===== config.mk =====
export PLATFORM = asap7
export DESIGN_NAME = seven_seg_capture
export DESIGN_NICKNAME = d
export VERILOG_FILES = /design/src/rtl/seven_seg_pkg.sv /design/src/rtl/seg_to_hex.sv /design/src/rtl/seven_seg_capture.sv
export SDC_FILE = /design/constraint.sdc
export NUM_CORES = 1
export LEC_CHECK = 0
export ABC_AREA = 1
export BUFFER_PORTS_ARGS = -buffer_cell BUFx2_ASAP7_75t_R
export CAP_MARGIN = 0
export CORE_ASPECT_RATIO = 1.5
export CORE_MARGIN = 2
export CORE_UTILIZATION = 35
export CORNER = WC
export DETAILED_ROUTE_END_ITERATION = 10
export PLACE_DENSITY = 0.57
export SLEW_MARGIN = 25
export SYNTH_ARGS = -nofsm -noshare
export SYNTH_HDL_FRONTEND = slang
export SYNTH_SLANG_ARGS = --single-unit

===== constraint.sdc =====
# times in ps, capacitances in fF
create_clock -name clk -period 860 [get_ports clk]
set_input_delay 215 -clock clk [delete_from_list [all_inputs] [get_ports clk]]
set_output_delay 215 -clock clk [all_outputs]
set_load 2 [all_outputs]

===== src/rtl/seven_seg_pkg.sv =====
// Shared definitions for the 7-segment display path.
// - GLYPHS: active-low {a,b,c,d,e,f,g} patterns for hex 0..F, indexed by value.
//   The LED decoder drives from this same table, so encoder and decoder cannot drift.
// - state_t: capture state machine encoding.
// - an_onehot_low / an_index / an_multi: anode vector helpers (active-low enables).
package seven_seg_pkg;

    localparam int unsigned CNT_W = 8;

    localparam logic [6:0] GLYPHS [16] = '{
        7'b0000001,  // 0
        7'b1001111,  // 1
        7'b0010010,  // 2
        7'b0000110,  // 3
        7'b1001100,  // 4
        7'b0100100,  // 5
        7'b0100000,  // 6
        7'b0001111,  // 7
        7'b0000000,  // 8
        7'b0000100,  // 9
        7'b0001000,  // A
        7'b1100000,  // b
        7'b0110001,  // C
        7'b1000010,  // d
        7'b0110000,  // E
        7'b0111000   // F
    };

    typedef enum logic [1:0] {
        StIdle,
        StSettle,
        StHold
    } state_t;

    // True when exactly one anode is driven low.
    function automatic logic an_onehot_low(input logic [3:0] an);
        return ($countones(~an) == 1);
    endfunction

    // Index of the low anode; only meaningful when an_onehot_low(an) holds.
    function automatic logic [1:0] an_index(input logic [3:0] an);
        logic [1:0] idx;
        idx = 2'd0;
        for (int i = 0; i < 4; i++) begin
            if (!an[i]) begin
                idx = 2'(i);
            end
        end
        return idx;
    endfunction

    // True when two or more anodes are low at once (bus contention).
    function automatic logic an_multi(input logic [3:0] an);
        return ($countones(~an) > 1);
    endfunction

endpackage


===== src/rtl/seg_to_hex.sv =====
// Combinational inverse of the LED decoder.
// Ports:
//   seg   in  7  active-low {a,b,c,d,e,f,g}
//   hex   out 4  recovered hex value (0 when no match)
//   match out 1  pattern is one of the 16 hex glyphs; blank and others give 0
module seg_to_hex
    import seven_seg_pkg::*;
(
    input  logic [6:0] seg,
    output logic [3:0] hex,
    output logic       match
);

    always_comb begin
        hex   = 4'd0;
        match = 1'b0;
        for (int i = 0; i < 16; i++) begin
            if (seg == GLYPHS[i]) begin
                hex   = 4'(i);
                match = 1'b1;
            end
        end
    end

endmodule


===== src/rtl/seven_seg_capture.sv =====
// Receive-side monitor for the multiplexed four-digit 7-segment bus. Recovers, per
// digit, the hex value and decimal point being displayed once {an, seg} has been
// stable for STABLE_CYCLES consecutive samples.
// Ports:
//   clk          in   system clock
//   reset        in   asynchronous active-low reset
//   an[3:0]      in   anode enables, active-low
//   seg[7:0]     in   {a,b,c,d,e,f,g,dp}, active-low
//   clear_err    in   synchronous clear of the sticky flags (a same-cycle set wins)
//   digits[15:0] out  recovered hex values, digit i at [4i+3:4i]
//   dp_out[3:0]  out  recovered decimal points, active-high
//   valid[3:0]   out  digit i holds a good capture
//   frame_done   out  one-cycle pulse when all four digits captured since last pulse
//   bad_pattern  out  sticky: a stable pattern matched no glyph
//   multi_anode  out  sticky: two or more anodes were low together
module seven_seg_capture
    import seven_seg_pkg::*;
#(
    parameter int unsigned STABLE_CYCLES = 4
) (
    input  logic        clk,
    input  logic        reset,
    input  logic [3:0]  an,
    input  logic [7:0]  seg,
    input  logic        clear_err,
    output logic [15:0] digits,
    output logic [3:0]  dp_out,
    output logic [3:0]  valid,
    output logic        frame_done,
    output logic        bad_pattern,
    output logic        multi_anode
);

    localparam logic [CNT_W-1:0] STABLE_LIM = CNT_W'(STABLE_CYCLES);

    state_t           state_q, state_d;
    logic [CNT_W-1:0] cnt_q, cnt_d;
    logic [11:0]      prev_q;
    logic [15:0]      digits_q, digits_d;
    logic [3:0]       dp_q, dp_d;
    logic [3:0]       valid_q, valid_d;
    logic [3:0]       seen_q, seen_d;
    logic             frame_q, frame_d;
    logic             bad_q, bad_d;
    logic             multi_q, multi_d;

    logic             same;
    logic             one_hot;
    logic [1:0]       sel;
    logic             capture;
    logic [3:0]       hex;
    logic             match;
    logic [3:0]       seen_next;

    seg_to_hex u_seg_to_hex (
        .seg   (seg[7:1]),
        .hex   (hex),
        .match (match)
    );

    assign same    = ({an, seg} == prev_q);
    assign one_hot = an_onehot_low(an);
    assign sel     = an_index(an);

    // Stability tracking. The count saturates at STABLE_LIM while in HOLD, so a
    // long-held digit neither wraps nor recaptures.
    always_comb begin
        state_d = state_q;
        cnt_d   = cnt_q;
        capture = 1'b0;
        if (!one_hot) begin
            state_d = StIdle;
            cnt_d   = '0;
        end else begin
            unique case (state_q)
                StIdle: begin
                    state_d = StSettle;
                    cnt_d   = CNT_W'(1);
                end
                StSettle: begin
                    if (same) begin
                        cnt_d = cnt_q + CNT_W'(1);
                        if (cnt_d == STABLE_LIM) begin
                            capture = 1'b1;
                            state_d = StHold;
                        end
                    end else begin
                        cnt_d = CNT_W'(1);
                    end
                end
                StHold: begin
                    if (!same) begin
                        state_d = StSettle;
                        cnt_d   = CNT_W'(1);
                    end
                end
                default: begin
                    state_d = StIdle;
                    cnt_d   = '0;
                end
            endcase
        end
    end

    // Capture datapath and frame tracking.
    always_comb begin
        digits_d  = digits_q;
        dp_d      = dp_q;
        valid_d   = valid_q;
        seen_d    = seen_q;
        frame_d   = 1'b0;
        seen_next = seen_q | (4'b0001 << sel);
        bad_d     = bad_q & ~clear_err;
        multi_d   = an_multi(an) | (multi_q & ~clear_err);
        if (capture) begin
            if (match) begin
                digits_d[{sel, 2'b00} +: 4] = hex;
                dp_d[sel]                   = ~seg[0];
                valid_d[sel]                = 1'b1;
                if (seen_next == 4'b1111) begin
                    frame_d = 1'b1;
                    seen_d  = 4'b0000;
                end else begin
                    seen_d = seen_next;
                end
            end else begin
                valid_d[sel] = 1'b0;
                bad_d        = 1'b1;
            end
        end
    end

    always_ff @(posedge clk or negedge reset) begin
        if (!reset) begin
            state_q  <= StIdle;
            cnt_q    <= '0;
            prev_q   <= '1;
            digits_q <= '0;
            dp_q     <= '0;
            valid_q  <= '0;
            seen_q   <= '0;
            frame_q  <= 1'b0;
            bad_q    <= 1'b0;
            multi_q  <= 1'b0;
        end else begin
            state_q  <= state_d;
            cnt_q    <= cnt_d;
            prev_q   <= {an, seg};
            digits_q <= digits_d;
            dp_q     <= dp_d;
            valid_q  <= valid_d;
            seen_q   <= seen_d;
            frame_q  <= frame_d;
            bad_q    <= bad_d;
            multi_q  <= multi_d;
        end
    end

    assign digits      = digits_q;
    assign dp_out      = dp_q;
    assign valid       = valid_q;
    assign frame_done  = frame_q;
    assign bad_pattern = bad_q;
    assign multi_anode = multi_q;

endmodule

===== asap7_excerpts/config.mk =====
# From asap7/config.mk (excerpt)
# A value set with ?= is a default, which the design's own settings replace.
export DONT_USE_CELLS          = *x1p*_ASAP7* *xp*_ASAP7*
export DONT_USE_CELLS          += SDF* ICG*
export IO_PLACER_H             ?= M4
export IO_PLACER_V             ?= M5
export PLACE_DENSITY ?= 0.60
export MIN_ROUTING_LAYER       ?= M2
export MIN_CLK_ROUTING_LAYER   ?= M4
export MAX_ROUTING_LAYER       ?= M7

===== asap7_excerpts/tech.lef =====
# From asap7/lef/asap7_tech_1x_201209.lef (excerpt)
LAYER M2
  TYPE ROUTING ;
  DIRECTION HORIZONTAL ;
  WIDTH 0.018 ;
  PITCH 0.045 0.036 ;
END M2
LAYER M3
  TYPE ROUTING ;
  DIRECTION VERTICAL ;
  PITCH 0.036 ;
  WIDTH 0.018 ;
END M3
LAYER M4
  TYPE ROUTING ;
  DIRECTION HORIZONTAL ;
  PITCH 0.048 ;
  WIDTH 0.024 ;
END M4
LAYER M5
  TYPE ROUTING ;
  DIRECTION VERTICAL ;
  PITCH 0.048 ;
  WIDTH 0.024 ;
END M5
LAYER M6
  TYPE ROUTING ;
  DIRECTION HORIZONTAL ;
  PITCH 0.064 ;
  WIDTH 0.032 ;
END M6
LAYER M7
  TYPE ROUTING ;
  DIRECTION VERTICAL ;
  PITCH 0.064 ;
  WIDTH 0.032 ;
  TYPE ROUTING ;
  DIRECTION VERTICAL ;
END M7
# From asap7/lef/asap7sc7p5t_28_R_1x_220121a.lef (excerpt)
SITE asap7sc7p5t
  CLASS CORE ;
  SIZE 0.054 BY 0.270 ;
END asap7sc7p5t

===== asap7_excerpts/setRC.tcl =====
# From asap7/setRC.tcl (excerpt)
# Resistance in kohm and capacitance in fF, per um of wire. Final timing uses extracted values instead.
set_layer_rc -layer M2 -resistance 4.62311E-02 -capacitance 1.84542E-01
set_layer_rc -layer M3 -resistance 3.63251E-02 -capacitance 1.53955E-01
set_layer_rc -layer M4 -resistance 2.03083E-02 -capacitance 1.89434E-01
set_layer_rc -layer M5 -resistance 1.93005E-02 -capacitance 1.71593E-01
set_layer_rc -layer M6 -resistance 1.18619E-02 -capacitance 1.76146E-01
set_layer_rc -layer M7 -resistance 1.25311E-02 -capacitance 1.47030E-01
set_wire_rc -signal -resistance 3.23151E-02 -capacitance 1.73323E-01
set_wire_rc -clock -resistance 5.13971E-02 -capacitance 1.44549E-01

===== asap7_excerpts/cells.lib =====
/* An excerpt, not the whole library; the values are those that the flow read. It holds, for a
   selection of cell families, the type with the most instances after synthesis of the first run.
   Some cells of the worst setup path after layout of the first run are included. Some of that
   path's arcs have their delay table, in full. Where several tables fit an arc's edges, the slowest
   sets its delay; tables that set no delay on this path are left out. Units and nominal conditions,
   the same in each file, are given once. Other cells, attributes and tables are omitted. */
/* asap7/lib/NLDM/asap7sc7p5t_INVBUF_RVT_SS_nldm_220122.lib.gz */
library (asap7sc7p5t_INVBUF_RVT_SS_nldm_211120) {
  delay_model : table_lookup;
  capacitive_load_unit (1,ff);
  leakage_power_unit : "1pW";
  time_unit : "1ps";
  voltage_unit : "1V";
  input_threshold_pct_fall : 50;
  input_threshold_pct_rise : 50;
  nom_temperature : 100;
  nom_voltage : 0.63;
  output_threshold_pct_fall : 50;
  output_threshold_pct_rise : 50;
  slew_lower_threshold_pct_fall : 10;
  slew_lower_threshold_pct_rise : 10;
  slew_upper_threshold_pct_fall : 90;
  slew_upper_threshold_pct_rise : 90;
  operating_conditions (PVT_0P63V_100C) {
    process : 1;
    temperature : 100;
    voltage : 0.63;
  }
  lu_table_template (delay_template_7x7_x1) {
    variable_1 : input_net_transition;
    variable_2 : total_output_net_capacitance;
  }
  cell (INVx1_ASAP7_75t_R) {
    area : 0.04374;
    leakage_power () {
      value : 707.158;
    }
    pin (Y) {
      direction : output;
      function : "!A";
    }
    pin (A) {
      direction : input;
      capacitance : 0.578766;
      rise_capacitance : 0.578766;
      fall_capacitance : 0.578112;
    }
  }
  cell (INVx2_ASAP7_75t_R) {
    area : 0.05832;
    pin (Y) {
      direction : output;
      function : "!A";
      timing () {
        related_pin : "A";
        timing_sense : negative_unate;
        timing_type : combinational;
        cell_rise (delay_template_7x7_x1) {
          index_1 ("5, 10, 20, 40, 80, 160, 320");
          index_2 ("1.44, 2.88, 5.76, 11.52, 23.04, 46.08, 92.16");
          values ( \
            "9.24584, 13.9292, 23.2217, 41.7422, 78.5059, 152.194, 299.513", \
            "10.9434, 15.7006, 24.985, 43.476, 80.2601, 153.899, 301.223", \
            "14.43, 19.3887, 28.6687, 47.0249, 83.9176, 157.628, 304.745", \
            "19.1038, 26.0429, 36.1645, 54.5015, 91.3986, 164.954, 312.827", \
            "25.2373, 34.8508, 49.1032, 69.9361, 106.631, 179.957, 326.987", \
            "33.0349, 46.119, 65.9546, 95.3076, 137.415, 210.504, 357.275", \
            "42.7588, 60.8245, 88.3944, 128.872, 187.182, 271.311, 419" \
          );
        }
      }
    }
    pin (A) {
      direction : input;
      capacitance : 1.10936;
      rise_capacitance : 1.10936;
      fall_capacitance : 1.10765;
    }
  }
}
/* asap7/lib/NLDM/asap7sc7p5t_OA_RVT_SS_nldm_211120.lib.gz */
library (asap7sc7p5t_OA_RVT_SS_nldm_211120) {
  lu_table_template (delay_template_7x7_x1) {
    variable_1 : input_net_transition;
    variable_2 : total_output_net_capacitance;
  }
  cell (OA21x2_ASAP7_75t_R) {
    area : 0.10206;
    pin (Y) {
      direction : output;
      function : "(A1 * B) + (A2 * B)";
      timing () {
        related_pin : "B";
        timing_sense : positive_unate;
        timing_type : combinational;
        when : "(A1 * !A2)";
        cell_rise (delay_template_7x7_x1) {
          index_1 ("5, 10, 20, 40, 80, 160, 320");
          index_2 ("1.44, 2.88, 5.76, 11.52, 23.04, 46.08, 92.16");
          values ( \
            "31.3748, 37.1879, 47.3201, 66.2706, 103.404, 177.302, 324.842", \
            "32.7354, 38.5181, 48.6489, 67.6206, 104.745, 178.646, 326.18", \
            "35.238, 41.0318, 51.1656, 70.1338, 107.277, 181.18, 328.713", \
            "40.1875, 45.9779, 56.11, 75.0625, 112.223, 186.125, 333.661", \
            "48.4416, 54.4008, 64.7197, 83.7389, 120.904, 194.813, 342.381", \
            "60.4605, 66.692, 77.1917, 96.3661, 133.995, 207.638, 355.171", \
            "77.876, 84.6309, 95.6108, 115.022, 152.373, 226.569, 374.313" \
          );
        }
      }
    }
    pin (A1) {
      direction : input;
      capacitance : 0.513005;
      rise_capacitance : 0.508331;
      fall_capacitance : 0.513005;
    }
    pin (A2) {
      direction : input;
      capacitance : 0.542924;
      rise_capacitance : 0.542924;
      fall_capacitance : 0.542145;
    }
    pin (B) {
      direction : input;
      capacitance : 0.531608;
      rise_capacitance : 0.531608;
      fall_capacitance : 0.525547;
    }
  }
}
/* asap7/lib/NLDM/asap7sc7p5t_SEQ_RVT_SS_nldm_220123.lib */
library (asap7sc7p5t_SEQ_RVT_SS_nldm_220123) {
  cell (DFFASRHQNx1_ASAP7_75t_R) {
    area : 0.37908;
    leakage_power () {
      value : 4004.39;
    }
    pin (QN) {
      direction : output;
      function : "IQN";
    }
    pin (CLK) {
      direction : input;
      capacitance : 0.433982;
      rise_capacitance : 0.433982;
      fall_capacitance : 0.433396;
    }
    pin (D) {
      direction : input;
      capacitance : 0.527811;
      rise_capacitance : 0.527811;
      fall_capacitance : 0.521693;
    }
    pin (RESETN) {
      direction : input;
      capacitance : 0.704025;
      rise_capacitance : 0.704025;
      fall_capacitance : 0.701066;
    }
    pin (SETN) {
      direction : input;
      capacitance : 1.02641;
      rise_capacitance : 1.02641;
      fall_capacitance : 1.0259;
    }
    ff (IQN,IQNN) {
      clear : "!SETN";
      clocked_on : "CLK";
      next_state : "!D";
      preset : "!RESETN";
    }
  }
}
/* asap7/lib/NLDM/asap7sc7p5t_SIMPLE_RVT_SS_nldm_211120.lib.gz */
library (asap7sc7p5t_SIMPLE_RVT_SS_nldm_211120) {
  lu_table_template (delay_template_7x7_x1) {
    variable_1 : input_net_transition;
    variable_2 : total_output_net_capacitance;
  }
  cell (AND3x1_ASAP7_75t_R) {
    area : 0.08748;
    pin (Y) {
      direction : output;
      function : "(A * B * C)";
      timing () {
        related_pin : "A";
        timing_sense : positive_unate;
        timing_type : combinational;
        cell_rise (delay_template_7x7_x1) {
          index_1 ("5, 10, 20, 40, 80, 160, 320");
          index_2 ("0.72, 1.44, 2.88, 5.76, 11.52, 23.04, 46.08");
          values ( \
            "32.363, 38.2503, 48.4639, 67.4339, 104.471, 178.087, 325.214", \
            "33.5846, 39.4372, 49.68, 68.6199, 105.639, 179.299, 326.463", \
            "36.3848, 42.2546, 52.4902, 71.4648, 108.483, 182.143, 329.266", \
            "42.2451, 48.0964, 58.3239, 77.2968, 114.34, 188.013, 335.146", \
            "51.2541, 57.2655, 67.7861, 86.8712, 123.962, 197.656, 344.785", \
            "64.2065, 70.3738, 81.1003, 100.238, 137.65, 211.459, 358.514", \
            "83.2078, 89.9313, 100.73, 120.083, 157.588, 231.931, 379.383" \
          );
        }
      }
    }
    pin (A) {
      direction : input;
      capacitance : 0.548668;
      rise_capacitance : 0.547046;
      fall_capacitance : 0.548668;
    }
    pin (B) {
      direction : input;
      capacitance : 0.511133;
      rise_capacitance : 0.511133;
      fall_capacitance : 0.501984;
    }
    pin (C) {
      direction : input;
      capacitance : 0.510343;
      rise_capacitance : 0.510343;
      fall_capacitance : 0.499426;
    }
  }
  cell (NAND2x1_ASAP7_75t_R) {
    area : 0.08748;
    leakage_power () {
      value : 1019.9;
    }
    pin (Y) {
      direction : output;
      function : "(!A) + (!B)";
    }
    pin (A) {
      direction : input;
      capacitance : 0.924899;
      rise_capacitance : 0.924899;
      fall_capacitance : 0.89242;
    }
    pin (B) {
      direction : input;
      capacitance : 0.924444;
      rise_capacitance : 0.924352;
      fall_capacitance : 0.924444;
    }
  }
}

* Word-level counts from Yosys, hierarchy flattened
Index checks and enable logic that the tools add are counted.
** Word-level totals
- Output and inout bits :: 27
- Bits of input ports :: 15
- Word-level logic and storage cells :: 118
- Register bits :: 53
** Cells by class
- Add/sub/neg operators :: 5
- Order comparisons :: 3
- Mux-type cells :: 58
- Equal/unequal tests :: 24
- Shift-type cells :: 3
- Bitwise logic cells :: 10
- Reduce and logical (&&, ||, !) cells :: 5
** Operators by type and width (count)
- 2-to-1 mux 4 bit :: 10
- equality test 7 x 6 -> 1 bit (second input constant) :: 5
- equality test 32 x 2 -> 1 bit (second input constant) :: 1
- equality test 7 bit (second input constant) :: 4
- 2-to-1 mux 1 bit :: 28
- 2-to-1 mux 8 bit :: 3
- one-hot mux 8 bit (3 select lines) :: 1
- bitwise mux 16 bit :: 1
- 2-to-1 mux 2 bit :: 8
- variable shift 4 x 6 -> 16 bit (first input constant) :: 1
- variable part select 4 x 6 -> 16 bit :: 1
- equality test 7 x 3 -> 1 bit (second input constant) :: 2
- equality test 7 x 4 -> 1 bit (second input constant) :: 2
- equality test 12 bit :: 1
- 2-to-1 mux 3 bit :: 4
- inequality test 3 bit (second input constant) :: 3
- adder 8 x 1 -> 8 bit (second input constant) :: 1
- equality test 8 x 3 -> 1 bit (second input constant) :: 1
- NOT 4 bit :: 2
- OR 4 bit :: 2
- equality test 7 x 1 -> 1 bit (second input constant) :: 1
- equality test 7 x 5 -> 1 bit (second input constant) :: 1
- logical NOT 7 bit :: 1
- negation 4 -> 6 bit :: 1
- other kinds (20) :: 23

* Depth between registers and ports, before layout
Gate-level depths: netlist of the first run.
- Depth after elaboration :: 19
- Gate-level depth with buffers :: 13
- Depth with buffers taken out :: 11

* Cells and area by module
From an unflattened synthesis of the first run, not the netlist that was laid out.
** Second synthesis, totals
- Cell total of the unflattened synthesis :: 357
- Area total of the unflattened synthesis :: 52.226 um^2
** By module, submodules not included
- seven_seg_capture :: instances 1, area an instance 44.338 um^2, seq. area each 20.091 um^2, cells an instance 282
- seg_to_hex :: instances 1, area an instance 7.888 um^2, seq. area each 0.000 um^2, cells an instance 75

* Least setup slack after synthesis of the first run
No wires, ideal clock.
- Path type :: input to register
- From :: input port an[3]
- To :: register dp_q[2] (netlist: dp_out[2])
- Arrival time :: 658.8 ps
- Stages on the path :: 12
- Setup slack :: 164.8 ps
- Library setup time :: 36.4 ps
- Buffers on the path :: 3
- Data required time :: 823.6 ps
- Path through :: BUFx6f > INVx2 > FAx1 > OA21x2 > OA21x2 > AND3x1 > INVx2 > NOR3x2 > BUFx12f > BUFx12f > NAND3x1 > NAND2x1
** On the way
- Cells in the longest elaborated chain, start to end :: 6
- Elaborated cells on any way between the ends :: 16
- Classes of those cells :: 2 x add/sub; 2 x order compare; 2 x eq/ne; 7 x mux; 1 x bitwise; 2 x reduce/logical
** Ends and longest elaborated chain
- start: declaration :: line seven_seg_capture.sv:23 : input logic [3:0] an,
- NOT 4 bit or 2-to-1 mux 2 bit (tied branches) :: line seven_seg_pkg.sv:37, seven_seg_pkg.sv:45
- adder 1 x 1 -> 2 bit (implied by the code), or another cell as far along :: line seven_seg_pkg.sv:37 : return ($countones(~an) == 1);
- adder 2 x 2 -> 3 bit (implied by the code) or logical AND 1 bit (tied branches) :: line seven_seg_pkg.sv:37, seven_seg_capture.sv:118
- equality test 32 x 2 -> 1 bit or 2-to-1 mux 1 bit (tied branches) :: line seven_seg_pkg.sv:37, seven_seg_capture.sv:118
- 2-to-1 mux 1 bit or demux 1 bit (select 2 bit) (tied branches) :: line seven_seg_capture.sv:71, seven_seg_capture.sv:118
- AND reduction 2 bit (no line) or bitwise mux 4 bit (tied branches)
- end signal: assignment :: line seven_seg_capture.sv:150 : dp_q <= dp_d;
- end: declaration :: line seven_seg_capture.sv:40 : logic [3:0] dp_q, dp_d;
Several ways; a longest one is shown, not always the timed one.
A chain may end at the register's enable or synchronous reset.

* Worst setup path in the final report of the first run
- From :: input port an[3]
- To :: register seen_q[1]
** On the way
- Cells in the longest elaborated chain, start to end :: 6
- Elaborated cells on any way between the ends :: 14
- Classes of those cells :: 2 x add/sub; 3 x eq/ne; 1 x shift; 5 x mux; 2 x bitwise; 1 x reduce/logical
** Ends and longest elaborated chain
- NOT 4 bit :: line seven_seg_pkg.sv:37
- adder 1 x 1 -> 2 bit (implied by the code) :: line seven_seg_pkg.sv:37
- adder 2 x 2 -> 3 bit (implied by the code) :: line seven_seg_pkg.sv:37
- equality test 32 x 2 -> 1 bit :: line seven_seg_pkg.sv:37
- 2-to-1 mux 1 bit :: line seven_seg_capture.sv:71 : if (!one_hot) begin
- AND reduction 2 bit (no line)
- end signal: assignment :: line seven_seg_capture.sv:152 : seen_q <= seen_d;
- end: declaration :: line seven_seg_capture.sv:42 : logic [3:0] seen_q, seen_d;
Several ways; a longest one is shown, not always the timed one.

* Cells and area after synthesis of the first run, for the excerpt's cell types
** Cells by type
- INVx1 :: count 66, area 2.887 um^2
- DFFASRHQNx1 :: count 53, area 20.091 um^2
- NAND2x1 :: count 48, area 4.199 um^2
- AND3x1 :: count 8, area 0.700 um^2
- OA21x2 :: count 7, area 0.714 um^2
- INVx2 :: count 5, area 0.292 um^2
- other types (28) :: count 192, area 24.115 um^2
- total :: count 379, area 52.998 um^2

* Worst setup path after layout of the first run, arc by arc
Loads are pin plus wire capacitance. Wire resistance can move a delay away from a plain table lookup.
** Start of the path
- Path type :: input to register
- Arrival at the input port :: 215.0 ps
** Arcs
- BUFx2 :: pins A to Y, edge in and out fall to fall, wire delay to the input 0.1 ps, input transition 0.2 ps, load 6.85 fF, arc delay 40.7 ps, arrival at the output 255.7 ps
- INVx2 :: pins A to Y, edge in and out fall to rise, wire delay to the input 1.3 ps, input transition 43.4 ps, load 5.58 fF, arc delay 36.4 ps, arrival at the output 293.5 ps
- FAx1 :: pins CI to SN, edge in and out rise to rise, wire delay to the input 0.3 ps, input transition 49.0 ps, load 1.28 fF, arc delay 79.5 ps, arrival at the output 373.2 ps
- OA21x2 :: pins A2 to Y, edge in and out rise to rise, wire delay to the input 0.1 ps, input transition 80.3 ps, load 2.01 fF, arc delay 52.8 ps, arrival at the output 426.1 ps
- OA21x2 :: pins B to Y, edge in and out rise to rise, wire delay to the input 0.1 ps, input transition 24.7 ps, load 1.72 fF, arc delay 37.5 ps, arrival at the output 463.7 ps
- AND3x1 :: pins A to Y, edge in and out rise to rise, wire delay to the input 0.1 ps, input transition 21.1 ps, load 2.39 fF, arc delay 49.3 ps, arrival at the output 513.1 ps
- INVx2 :: pins A to Y, edge in and out rise to fall, wire delay to the input 0.1 ps, input transition 44.1 ps, load 9.97 fF, arc delay 42.7 ps, arrival at the output 555.9 ps
- NOR3x2 :: pins B to Y, edge in and out fall to rise, wire delay to the input 0.9 ps, input transition 59.3 ps, load 18.94 fF, arc delay 85.1 ps, arrival at the output 641.9 ps
- BUFx6f :: pins A to Y, edge in and out rise to rise, wire delay to the input 4.0 ps, input transition 155.1 ps, load 9.29 fF, arc delay 62.3 ps, arrival at the output 708.3 ps
- NAND3x1 :: pins A to Y, edge in and out rise to fall, wire delay to the input 1.0 ps, input transition 33.5 ps, load 1.05 fF, arc delay 18.7 ps, arrival at the output 727.9 ps
- NAND2x1 :: pins A to Y, edge in and out fall to rise, wire delay to the input 0.1 ps, input transition 32.5 ps, load 0.60 fF, arc delay 23.6 ps, arrival at the output 751.7 ps
** At the end point
- Arrival time :: 751.7 ps
- Data required time :: 915.4 ps
- Setup slack :: 163.7 ps

==> flow_summary.json, run 1 <==
{
  "critPathRequiredTime_ps": 915,
  "ys_warn_count": 1,
  "timing.max_slew.rel_slack_pct": 51.5,
  "dieHeight_um": 19.1,
  "number_of_vias_per_cell": 5.66,
  "h-tree-depth": 2,
  "clkSlewWorstSetupHoldPaths_ps": 41,
  "grt_remaining_overflow": 0,
  "post_cts.repair.setup_buffers": 0,
  "place_ws_ps": 72.5,
  "design_power_total_uw": 91.6,
  "ir_drop_mv": 0.643,
  "remaining_drc_errors": 0,
  "pwr_cell_area_nw_per_um2": 1500,
  "cts_hold_buffers": 0,
  "wire_length_of_the_first_global_routing_pass_um": 1630,
  "max_slew.worst_pin.slew_ps": 155,
  "cts_repair_resize_count": 0,
  "gp_routability_congestion": 0.575,
  "wl_m2_um": 361,
  "placement_rows": 55,
  "drt_first_pass_iters": 3,
  "synthArstFlopShare_pct": 100,
  "post-place-cells": 572,
  "io-pin-count": 42,
  "unrepaired_setup_endpoints_after_global_routing": "false",
  "hold_depth": 1,
  "critPathLaunchType": "input pin",
  "clock_path_buffers": 2,
  "timing.final.setup_violations": 0,
  "instances_no_fill": 581,
  "reg2regPathDepth": 11,
  "leakagePower_uw": 0.572,
  "finalHoldViolations": 0,
  "clock_sinks": 53,
  "area_growth_pct": 15.5,
  "finalWirelength_um": 1000,
  "finalSetupTns_ps": 0,
  "vias_post_dr": 3290,
  "first_global_vias": 3211,
  "postRouteAntennaNets": 0,
  "criticalPathCategory": "input pin to flip-flop",
  "routed_wire_length_per_instance_um": 1.72,
  "globalRouteTotalUtil_pct": 4.73,
  "numPortBuffers": 41,
  "critPathArrivalTime_ps": 752,
  "final_period_util_pct": 81.0,
  "ys_ff_latch": 53,
  "unique_masters_post_synth": 34,
  "slowest_stage": "NOR3x2_ASAP7_75t_R",
  "place_hpwl_um": 827,
  "num_antenna_cells": 0,
  "maximum_number_of_pins_on_one_net_before_global_route_repair": 32,
  "fin_ws_ps": 164,
  "routed.top_layer": "M5",
  "synth.cell_area_sq_um": 53.0,
  "worst-path-max-fanout": 15,
  "die_wd_um": 14.0,
  "timing.critical_path.slowest_cell_delay_ps": 85,
  "tritoncts.num_buffers": 5,
  "endpoint_kind": "flip-flop",
  "timing.final.crit_period_ps": 696,
  "cpLargestDelayFamily": "buffers and inverters",
  "final_layout_size_suffix_gt1_share_pct": 25.7,
  "min_path_type": "flip-flop to flip-flop",
  "total_die_area_sq_um": 268,
  "route.m4.wl_um": 46,
  "seq_area_frac_synth_pct": 37.9,
  "floorplan.initialDensity_pct": 35.7,
  "m3_wirelength_um": 560,
  "max_freq_mhz": 1440,
  "cp_num_cells": 11,
  "crit_chain": "BUFx2 > INVx2 > FAx1 > OA21x2 > OA21x2 > AND3x1 > INVx2 > NOR3x2 > BUFx6f > NAND3x1 > NAND2x1",
  "worstPathBufferInverterCount": 4,
  "fin_skew_ps": 8.04,
  "floorplan_core_area_sq_um": 148,
  "synth_area_leader_cell": "DFFASRHQNx1_ASAP7_75t_R",
  "synth.area.top_cells": "DFFASRHQNx1_ASAP7_75t_R (38%), NAND2x1_ASAP7_75t_R (7.9%), NAND3x1_ASAP7_75t_R (7.0%)",
  "synth.avg_cell_area_sq_um": 0.140,
  "cap_viol_max_count": 0,
  "netlist.area_leader.share_pct": 37.9,
  "timing_max_transition_violations_final": 0,
  "syn-instance-count": 379,
  "clk_root_buffer_cell": "BUFx4_ASAP7_75t_R",
  "dominantRegCellSynth": "DFFASRHQNx1_ASAP7_75t_R",
  "rrSetupSlack_ps": 287,
  "drt_first_iter_violations": 69,
  "cts_tree": "done",
  "status": "finished clean",
  "num-nets-final": 487,
  "clock_latency_ps": 87
}
## final cells by class
type / instances / area (sq um)
Clock inverter: 1 / 0.0729
Inverter: 71 / 3.18
Fill cell: 804 / 87.1
Tap cell: 110 / 3.21
Timing Repair Buffer: 45 / 3.57
Clock buffer: 6 / 0.714
Tie cell: 53 / 2.32
Multi-Input combinational cell: 242 / 28.1
Sequential cell: 53 / 20.1
## per-stage QoR
stage	utilization, %	hold WS [ps]	cell area (sq um)
2_1_floorplan	-	79.3	55.3
3_3_place_gp	40.5	83.2	60.1
3_5_place_dp	40.5	83.1	60.1
4_1_cts	41.0	82.6	60.9
5_1_grt	41.3	84.1	61.2
6_report	41.3	81.6	61.2
## worst register-to-register path, stage delays in order (launching register included)
cell and delay, ps:
DFFASRHQNx1_ASAP7_75t_R 118, NOR2x2_ASAP7_75t_R 50, NAND3x2_ASAP7_75t_R 40, NOR2x1_ASAP7_75t_R 32, NAND2x1_ASAP7_75t_R 28, OAI21x1_ASAP7_75t_R 25
NAND2x2_ASAP7_75t_R 33, INVx1_ASAP7_75t_R 28, NOR3x2_ASAP7_75t_R 79, BUFx6f_ASAP7_75t_R 66, NAND3x1_ASAP7_75t_R 20, NAND2x1_ASAP7_75t_R 24
## cells in the mapped netlist (2+ instances only)
| cell type | instances |
|---|---|
| INVx2_ASAP7_75t_R | 5 |
| AO32x1_ASAP7_75t_R | 4 |
| BUFx12f_ASAP7_75t_R | 2 |
| BUFx2_ASAP7_75t_R | 5 |
| NAND2x2_ASAP7_75t_R | 8 |
| OR3x1_ASAP7_75t_R | 9 |
| BUFx6f_ASAP7_75t_R | 5 |
| AND2x2_ASAP7_75t_R | 17 |
| AND3x1_ASAP7_75t_R | 8 |
| NOR3x1_ASAP7_75t_R | 5 |
| AO21x1_ASAP7_75t_R | 11 |
| NAND2x1_ASAP7_75t_R | 48 |
| OAI21x1_ASAP7_75t_R | 20 |
| AOI22x1_ASAP7_75t_R | 2 |
| OR4x1_ASAP7_75t_R | 4 |
| OAI22x1_ASAP7_75t_R | 4 |
| NAND3x2_ASAP7_75t_R | 4 |
| AND5x1_ASAP7_75t_R | 3 |
| AOI21x1_ASAP7_75t_R | 6 |
| NOR2x2_ASAP7_75t_R | 7 |
| XOR2x2_ASAP7_75t_R | 16 |
| DFFASRHQNx1_ASAP7_75t_R | 53 |
| AND4x1_ASAP7_75t_R | 3 |
| OR2x2_ASAP7_75t_R | 3 |
| OA21x2_ASAP7_75t_R | 7 |
| NAND3x1_ASAP7_75t_R | 23 |
| NOR2x1_ASAP7_75t_R | 25 |
| INVx1_ASAP7_75t_R | 66 |
## per-layer routing
metal / vias to the layer above / GRT usage (%)
M1: 1322 / -
M2: 1860 / 9.45
M3: 84 / 10.5
M4: 24 / 1.23
M5: 0 / 1.57
M6: 0 / 0
M7: - / 0
## logic make-up after synthesis
family,after synthesis,synth area share (%)
adders and majority gates,1,0.385
AOI/OAI and AO/OA,57,12.2
and+or+nand+nor,168,35.5
buffers and inverters,83,9.05
xor gates and xnor gates,16,4.84
DFF,53,37.9
other,1,0.0825
## power breakdown
part           internal, uW  switching [uW]
sequential             40.9           0.944
clock                  12.5            17.7
combinational          6.95            12.1
## layout by cell type (no fill, tap or decap), types with 2 or more instances in the layout
cell	count
AND3x1_ASAP7_75t_R	8
NAND2x2_ASAP7_75t_R	8
BUFx4_ASAP7_75t_R	5
INVx2_ASAP7_75t_R	5
AND2x2_ASAP7_75t_R	17
AOI21x1_ASAP7_75t_R	6
NOR2x1_ASAP7_75t_R	25
OAI21x1_ASAP7_75t_R	20
TIEHIx1_ASAP7_75t_R	53
NAND2x1_ASAP7_75t_R	48
NAND3x1_ASAP7_75t_R	23
NAND3x2_ASAP7_75t_R	4
BUFx2_ASAP7_75t_R	41
OR3x1_ASAP7_75t_R	9
AND4x1_ASAP7_75t_R	3
AOI22x1_ASAP7_75t_R	2
NOR3x1_ASAP7_75t_R	5
DFFASRHQNx1_ASAP7_75t_R	53
AO21x1_ASAP7_75t_R	11
XOR2x2_ASAP7_75t_R	16
OR4x1_ASAP7_75t_R	4
AO32x1_ASAP7_75t_R	4
OAI22x1_ASAP7_75t_R	4
BUFx10_ASAP7_75t_R	2
OR2x2_ASAP7_75t_R	3
INVx1_ASAP7_75t_R	66
BUFx6f_ASAP7_75t_R	2
NOR2x2_ASAP7_75t_R	7
OA21x2_ASAP7_75t_R	7
AND5x1_ASAP7_75t_R	3
## registers in the layout (all words and copies together) (netlist names)
| register | flops |
|---|---|
| cnt_q | 8 |
| frame_done | 1 |
| prev_q | 12 |
| multi_anode | 1 |
| state_q | 2 |
| bad_pattern | 1 |
| seen_q | 4 |
| valid | 4 |
| dp_out | 4 |
| digits | 16 |
## final timing paths
kind	start	endpoint
min in group asynchronous	reset	cnt_q[3]$_DFFE_PN0P_
min	digits[14]$_DFFE_PN0P_	digits[14]$_DFFE_PN0P_
max reg2reg	cnt_q[0]$_DFFE_PN0P_	seen_q[1]$_DFFE_PN0P_
min reg2reg	digits[14]$_DFFE_PN0P_	digits[14]$_DFFE_PN0P_
max	an[3]	seen_q[1]$_DFFE_PN0P_
max in group asynchronous	reset	digits[13]$_DFFE_PN0P_
Note: power is estimated with default switching activity, not from simulation.
==> inputs of run 2 (changes only) <==
- PLACE_DENSITY: 0.57 -> 0.59
- clock period: 860 -> 596 ps (I/O delays scaled with it)
==> run 2 against run 1 <==
Total power is 54% higher. Routed wire length is 1.8% higher. Die area stayed put. Global-route usage is 0.058 points higher. Largest power group unchanged.
==> flow_summary.json, run 2 (synthesis results as in run 1) <==
{
  "status": "finished clean",
  "cts_repair_resize_count": 0,
  "max_slew.worst_pin.slew_ps": 174,
  "num_antenna_cells": 0,
  "ir_drop_mv": 1.14,
  "min_path_type": "input pin to flip-flop",
  "cts_tree": "done",
  "hold-worst-slack_ps": 69.5,
  "pwr_cell_area_nw_per_um2": 2220,
  "leakagePower_uw": 0.625,
  "clock_sinks": 53,
  "timing.final.crit_period_ps": 542,
  "timing.critical_path.slowest_cell_delay_ps": 118,
  "clk_root_buffer_cell": "BUFx4_ASAP7_75t_R",
  "total_die_area_sq_um": 268,
  "clock_path_buffers": 2,
  "cts_hold_buffers": 0,
  "wire_length_of_the_first_global_routing_pass_um": 1670,
  "finish.instance_area_sq_um": 63.4,
  "mostFrequentLayoutCell": "INVx1_ASAP7_75t_R",
  "routed_wire_length_per_instance_um": 1.67,
  "largest_register_ff_count": 16,
  "io-pin-count": 42,
  "drt_first_iter_violations": 78,
  "hold_depth": 1,
  "critical-path-top-cell-by-count": "OAI21x1_ASAP7_75t_R",
  "globalRouteTotalUtil_pct": 4.79,
  "timing.max_slew.rel_slack_pct": 45.6,
  "number_of_vias_per_cell": 5.55,
  "postRouteAntennaNets": 0,
  "h-tree-depth": 2,
  "post-place-cells": 600,
  "critPathLaunchType": "flip-flop",
  "gp_routability_congestion": 0.569,
  "numPortBuffers": 41,
  "mostFrequentLayoutCells": "INVx1_ASAP7_75t_R (66), BUFx2_ASAP7_75t_R (63), DFFASRHQNx1_ASAP7_75t_R (53), TIEHIx1_ASAP7_75t_R (53), NAND2x1_ASAP7_75t_R (48)",
  "place_hpwl_um": 846,
  "critical_path_start": "cnt_q[0]$_DFFE_PN0P_",
  "first_global_vias": 3353,
  "num-nets-final": 513,
  "vias_post_dr": 3373,
  "clock_latency_ps": 86,
  "max_freq_mhz": 1850,
  "detailed_place.area_sq_um": 62.4,
  "critPathArrivalTime_ps": 598,
  "cap_viol_max_count": 0,
  "maximum_number_of_pins_on_one_net_before_global_route_repair": 32,
  "tritoncts.num_buffers": 5,
  "final_period_util_pct": 90.9,
  "utilization_pct": 42.8,
  "fin_skew_ps": 7.09,
  "critPathRequiredTime_ps": 652,
  "finalWirelength_um": 1020,
  "r2r_start": "cnt_q[0]$_DFFE_PN0P_",
  "slowest_stage": "DFFASRHQNx1_ASAP7_75t_R",
  "criticalPathCategory": "flip-flop to flip-flop",
  "floorplan.initialDensity_pct": 35.7,
  "post_cts.repair.setup_buffers": 0,
  "finalHoldViolations": 0,
  "endpoint_kind": "flip-flop",
  "floorplan_core_area_sq_um": 148,
  "instances_no_fill": 608,
  "timing.final.setup_violations": 0,
  "worst-path-max-fanout": 11,
  "timing_max_transition_violations_final": 0,
  "drt_first_pass_iters": 4,
  "dieHeight_um": 19.1,
  "placement_rows": 55,
  "die_wd_um": 14.0,
  "final_layout_size_suffix_gt1_share_pct": 29.9,
  "remaining_drc_errors": 0,
  "unrepaired_setup_endpoints_after_global_routing": "false",
  "area_growth_pct": 19.7,
  "hold_path.startpoint": "seg[6]",
  "grt_remaining_overflow": 0,
  "crit_chain": "NOR2x2 > NAND3x2 > NOR2x1 > NAND2x1 > OAI21x1 > NAND2x2 > INVx1 > NOR3x2 > BUFx2 > NAND3x1 > OAI21x1",
  "clkSlewWorstSetupHoldPaths_ps": 47,
  "reg2regPathDepth": 11
}
[run 2: changes by cell type in the layout (fill, tap and decap cells not counted)]
cell                delta
BUFx2_ASAP7_75t_R     +22
INVx2_ASAP7_75t_R      -2
AND3x4_ASAP7_75t_R     +1
INVx4_ASAP7_75t_R      +2
BUFx3_ASAP7_75t_R      +5
AND3x1_ASAP7_75t_R     -1
[run 2: final cells by class]
cell class | instances | area (sq um)
fillers | 809 | 84.9
inverters | 71 | 3.22
clock buffers | 7 | 0.919
tie cells | 53 | 2.32
multi-input cells | 242 | 28.2
clock inverters | 1 | 0.0875
repair buffers | 71 | 5.41
well taps | 110 | 3.21
flip-flops and latches | 53 | 20.1
[run 2: worst paths after layout]
| path | end | slack (ps) |
|---|---|---|
| worst max-delay path | digits[5]$_DFFE_PN0P_ | 54 |
| worst min-delay path | prev_q[6]$_DFF_PN1_ | 70 |
| worst max register to register | digits[5]$_DFFE_PN0P_ | 54 |
| worst min register to register | digits[1]$_DFFE_PN0P_ | 82 |
| max in group asynchronous | frame_done$_DFF_PN0_ | 350 |
| min in group asynchronous | cnt_q[3]$_DFFE_PN0P_ | 79 |
[run 2: worst max-delay path, delay by kind of cell (launching register included)]
kind	cells	cell delay (ps)
buf+inv	2	93
simple gates	7	256
flops	1	118
compound gates	2	40
[run 2: power by group]
| group | leakage (uW) | switching [uW] | total (uW) | internal, uW |
|---|---|---|---|---|
| logic | 0.483 | 18.1 | 30.2 | 11.6 |
| registers | 0.124 | 1.39 | 60.4 | 58.9 |
| clock network | 0.0182 | 26.8 | 50.5 | 23.6 |
| total | 0.625 | 46.3 | 141 | 94.2 |
[run 2: metrics by stage]
stage                     setup TNS [ps]  setup WS, ps  total power [uW]
after floorplan                        0          1.10              84.9
after global placement             -35.3         -6.55              92.5
after detailed placement           -67.8         -10.1              92.7
after CTS                              0          50.0               143
after global routing                   0          28.2               146
final                                  0          54.4               141
[run 2: per-layer routing]
layer  wire length, um  global-route usage [%]
M3                 586                    11.3
M7                   0                       0
M2                 347                    8.99
M4                  47                    1.05
M5                  36                    1.52
M6                   0                       0
==> inputs of run 3 (changes only) <==
- CORE_ASPECT_RATIO: 1.5 -> default
==> run 3 against run 2 <==
Clock skew decreased by 1.0 ps. Combinational power increased by 2%. Final cell count down 3.3%. Core utilization grew 0.56 points. Flip-flop and latch count is the same.
==> flow_summary.json, run 3 (synthesis results as in run 1) <==
{
  "status": "finished clean",
  "dieHeight_um": 16.3,
  "remaining_drc_errors": 0,
  "routed_wire_length_per_instance_um": 1.72,
  "seq_pwr_share_pct": 44.5,
  "drt_first_pass_iters": 4,
  "cts_repair_resize_count": 0,
  "clock_path_buffers": 2,
  "clock_latency_ps": 87,
  "max_freq_mhz": 1820,
  "timing.final.crit_period_ps": 548,
  "num_antenna_cells": 0,
  "clkSlewWorstSetupHoldPaths_ps": 46,
  "tritoncts.num_buffers": 5,
  "final_period_util_pct": 92.0,
  "grt_remaining_overflow": 0,
  "wire_length_of_the_first_global_routing_pass_um": 1660,
  "switching_share_pct": 33.9,
  "vias_post_dr": 3460,
  "total_die_area_sq_um": 266,
  "postRouteAntennaNets": 0,
  "timing.final.setup_violations": 0,
  "drt_first_iter_violations": 43,
  "clock_power_share_pct": 32.8,
  "globalRouteTotalUtil_pct": 4.81,
  "maximum_number_of_pins_on_one_net_before_global_route_repair": 38,
  "finalHoldViolations": 0,
  "die_wd_um": 16.3,
  "utilization_pct": 43.3,
  "timing_max_transition_violations_final": 0,
  "h-tree-depth": 2,
  "gp_routability_congestion": 0.549,
  "finalWirelength_um": 1010,
  "io-pin-count": 42,
  "final_layout_size_suffix_gt1_share_pct": 30.2,
  "number_of_vias_per_cell": 5.88,
  "worst-path-max-fanout": 11,
  "num-nets-final": 515,
  "place_hpwl_um": 816,
  "placement_rows": 44,
  "max_slew.worst_pin.slew_ps": 195,
  "criticalPathCategory": "flip-flop to flip-flop",
  "critPathLaunchType": "flip-flop",
  "critPathArrivalTime_ps": 605,
  "mostFrequentLayoutCells": "BUFx2_ASAP7_75t_R (67), INVx1_ASAP7_75t_R (66), DFFASRHQNx1_ASAP7_75t_R (53), TIEHIx1_ASAP7_75t_R (53), NAND2x1_ASAP7_75t_R (48)",
  "critPathRequiredTime_ps": 653,
  "unrepaired_setup_endpoints_after_global_routing": "false",
  "timing.max_slew.rel_slack_pct": 39.1,
  "clock_sinks": 53,
  "fin_ws_ps": 47.9,
  "post_cts.repair.setup_buffers": 0,
  "pwr_cell_area_nw_per_um2": 2160,
  "place_ws_ps": -16.3,
  "cts_tree": "done",
  "post-place-cells": 580,
  "largest_register_ff_count": 16,
  "clk_root_buffer_cell": "BUFx4_ASAP7_75t_R",
  "mostFrequentLayoutCell": "BUFx2_ASAP7_75t_R",
  "first_global_vias": 3279,
  "leakagePower_uw": 0.621,
  "internal-power_uw": 89.2,
  "numPortBuffers": 41,
  "instances_no_fill": 588,
  "floorplan_core_area_sq_um": 145,
  "netSwitchingPower_uw": 46.0,
  "area_growth_pct": 18.5,
  "relative_contribution_of_combinational_cells_to_total_power_pct": 22.7,
  "ir_drop_mv": 0.853,
  "hold-worst-slack_ps": 66.5,
  "fin_skew_ps": 6.05,
  "cts_hold_buffers": 0,
  "min_path_type": "input pin to flip-flop",
  "endpoint_kind": "flip-flop",
  "floorplan.initialDensity_pct": 36.6,
  "cap_viol_max_count": 0
}
-- run 3: cell types whose count changed in the layout (fill, tap and decap cells not counted), sizes merged --
cell  before  now
BUF       78   80
-- run 3: final cells by class --
class | count | area [sq um]
clock buffer | 7 | 0.758
timing repair buffer | 73 | 5.60
multi-input combinational | 242 | 28.2
inverter | 71 | 3.22
sequential | 53 | 20.1
fill | 757 | 82.2
tap | 88 | 2.57
clock inverter | 1 | 0.0729
tie | 53 | 2.32
-- run 3: stage by stage --
| stage | setup TNS (ps) | power, uW | cell area, sq um |
|---|---|---|---|
| 2_1_floorplan | 0 | 84.9 | 55.4 |
| 3_3_place_gp | -70.1 | 93.1 | 62.0 |
| 3_5_place_dp | -157 | 93.3 | 62.0 |
| 4_1_cts | 0 | 137 | 62.8 |
| 5_1_grt | 0 | 142 | 62.8 |
| 6_report | 0 | 136 | 62.8 |
-- run 3: path summary, 6_finish.rpt --
check                                      start                     end  slack [ps]  depth (start not counted)
max                         cnt_q[0]$_DFFE_PN0P_   dp_out[1]$_DFFE_PN0P_          48                         11
min                                    clear_err   multi_anode$_DFF_PN0_          66                          2
max reg2reg                 cnt_q[0]$_DFFE_PN0P_   dp_out[1]$_DFFE_PN0P_          48                         11
min reg2reg                digits[3]$_DFFE_PN0P_   digits[3]$_DFFE_PN0P_          81                          1
max in group asynchronous                  reset    cnt_q[1]$_DFFE_PN0P_         349                          2
min in group asynchronous                  reset  digits[15]$_DFFE_PN0P_          81                          1
-- run 3: power by group through the flow --
stage          Clock [uW]  Sequential [uW]  Combinational [uW]
4_1_cts              45.8             60.5                31.0
6_report             44.6             60.5                30.8
3_3_place_gp            0             62.3                30.8
2_1_floorplan           0             62.2                22.7
3_5_place_dp            0             62.4                30.9
5_1_grt              48.7             60.6                32.8
-- run 3: routing by layer --
layer / up-vias / GRT usage [%] / routed length (um)
M1: 1379 / - / -
M2: 1952 / 10.9 / 426
M3: 104 / 9.38 / 489
M4: 25 / 2.01 / 74
M5: 0 / 1.13 / 20
M6: 0 / 0 / 0
M7: - / 0 / 0
-- run 3: worst max-delay path: stages, from the launching register on --
cell and delay (ps):
DFFASRHQNx1_ASAP7_75t_R 118, NOR2x2_ASAP7_75t_R 51, NAND3x2_ASAP7_75t_R 40, NOR2x1_ASAP7_75t_R 32, NAND2x1_ASAP7_75t_R 28, OAI21x1_ASAP7_75t_R 25
NAND2x2_ASAP7_75t_R 33, INVx1_ASAP7_75t_R 28, NOR3x2_ASAP7_75t_R 54, BUFx2_ASAP7_75t_R 66, NAND3x1_ASAP7_75t_R 24, OAI21x1_ASAP7_75t_R 15
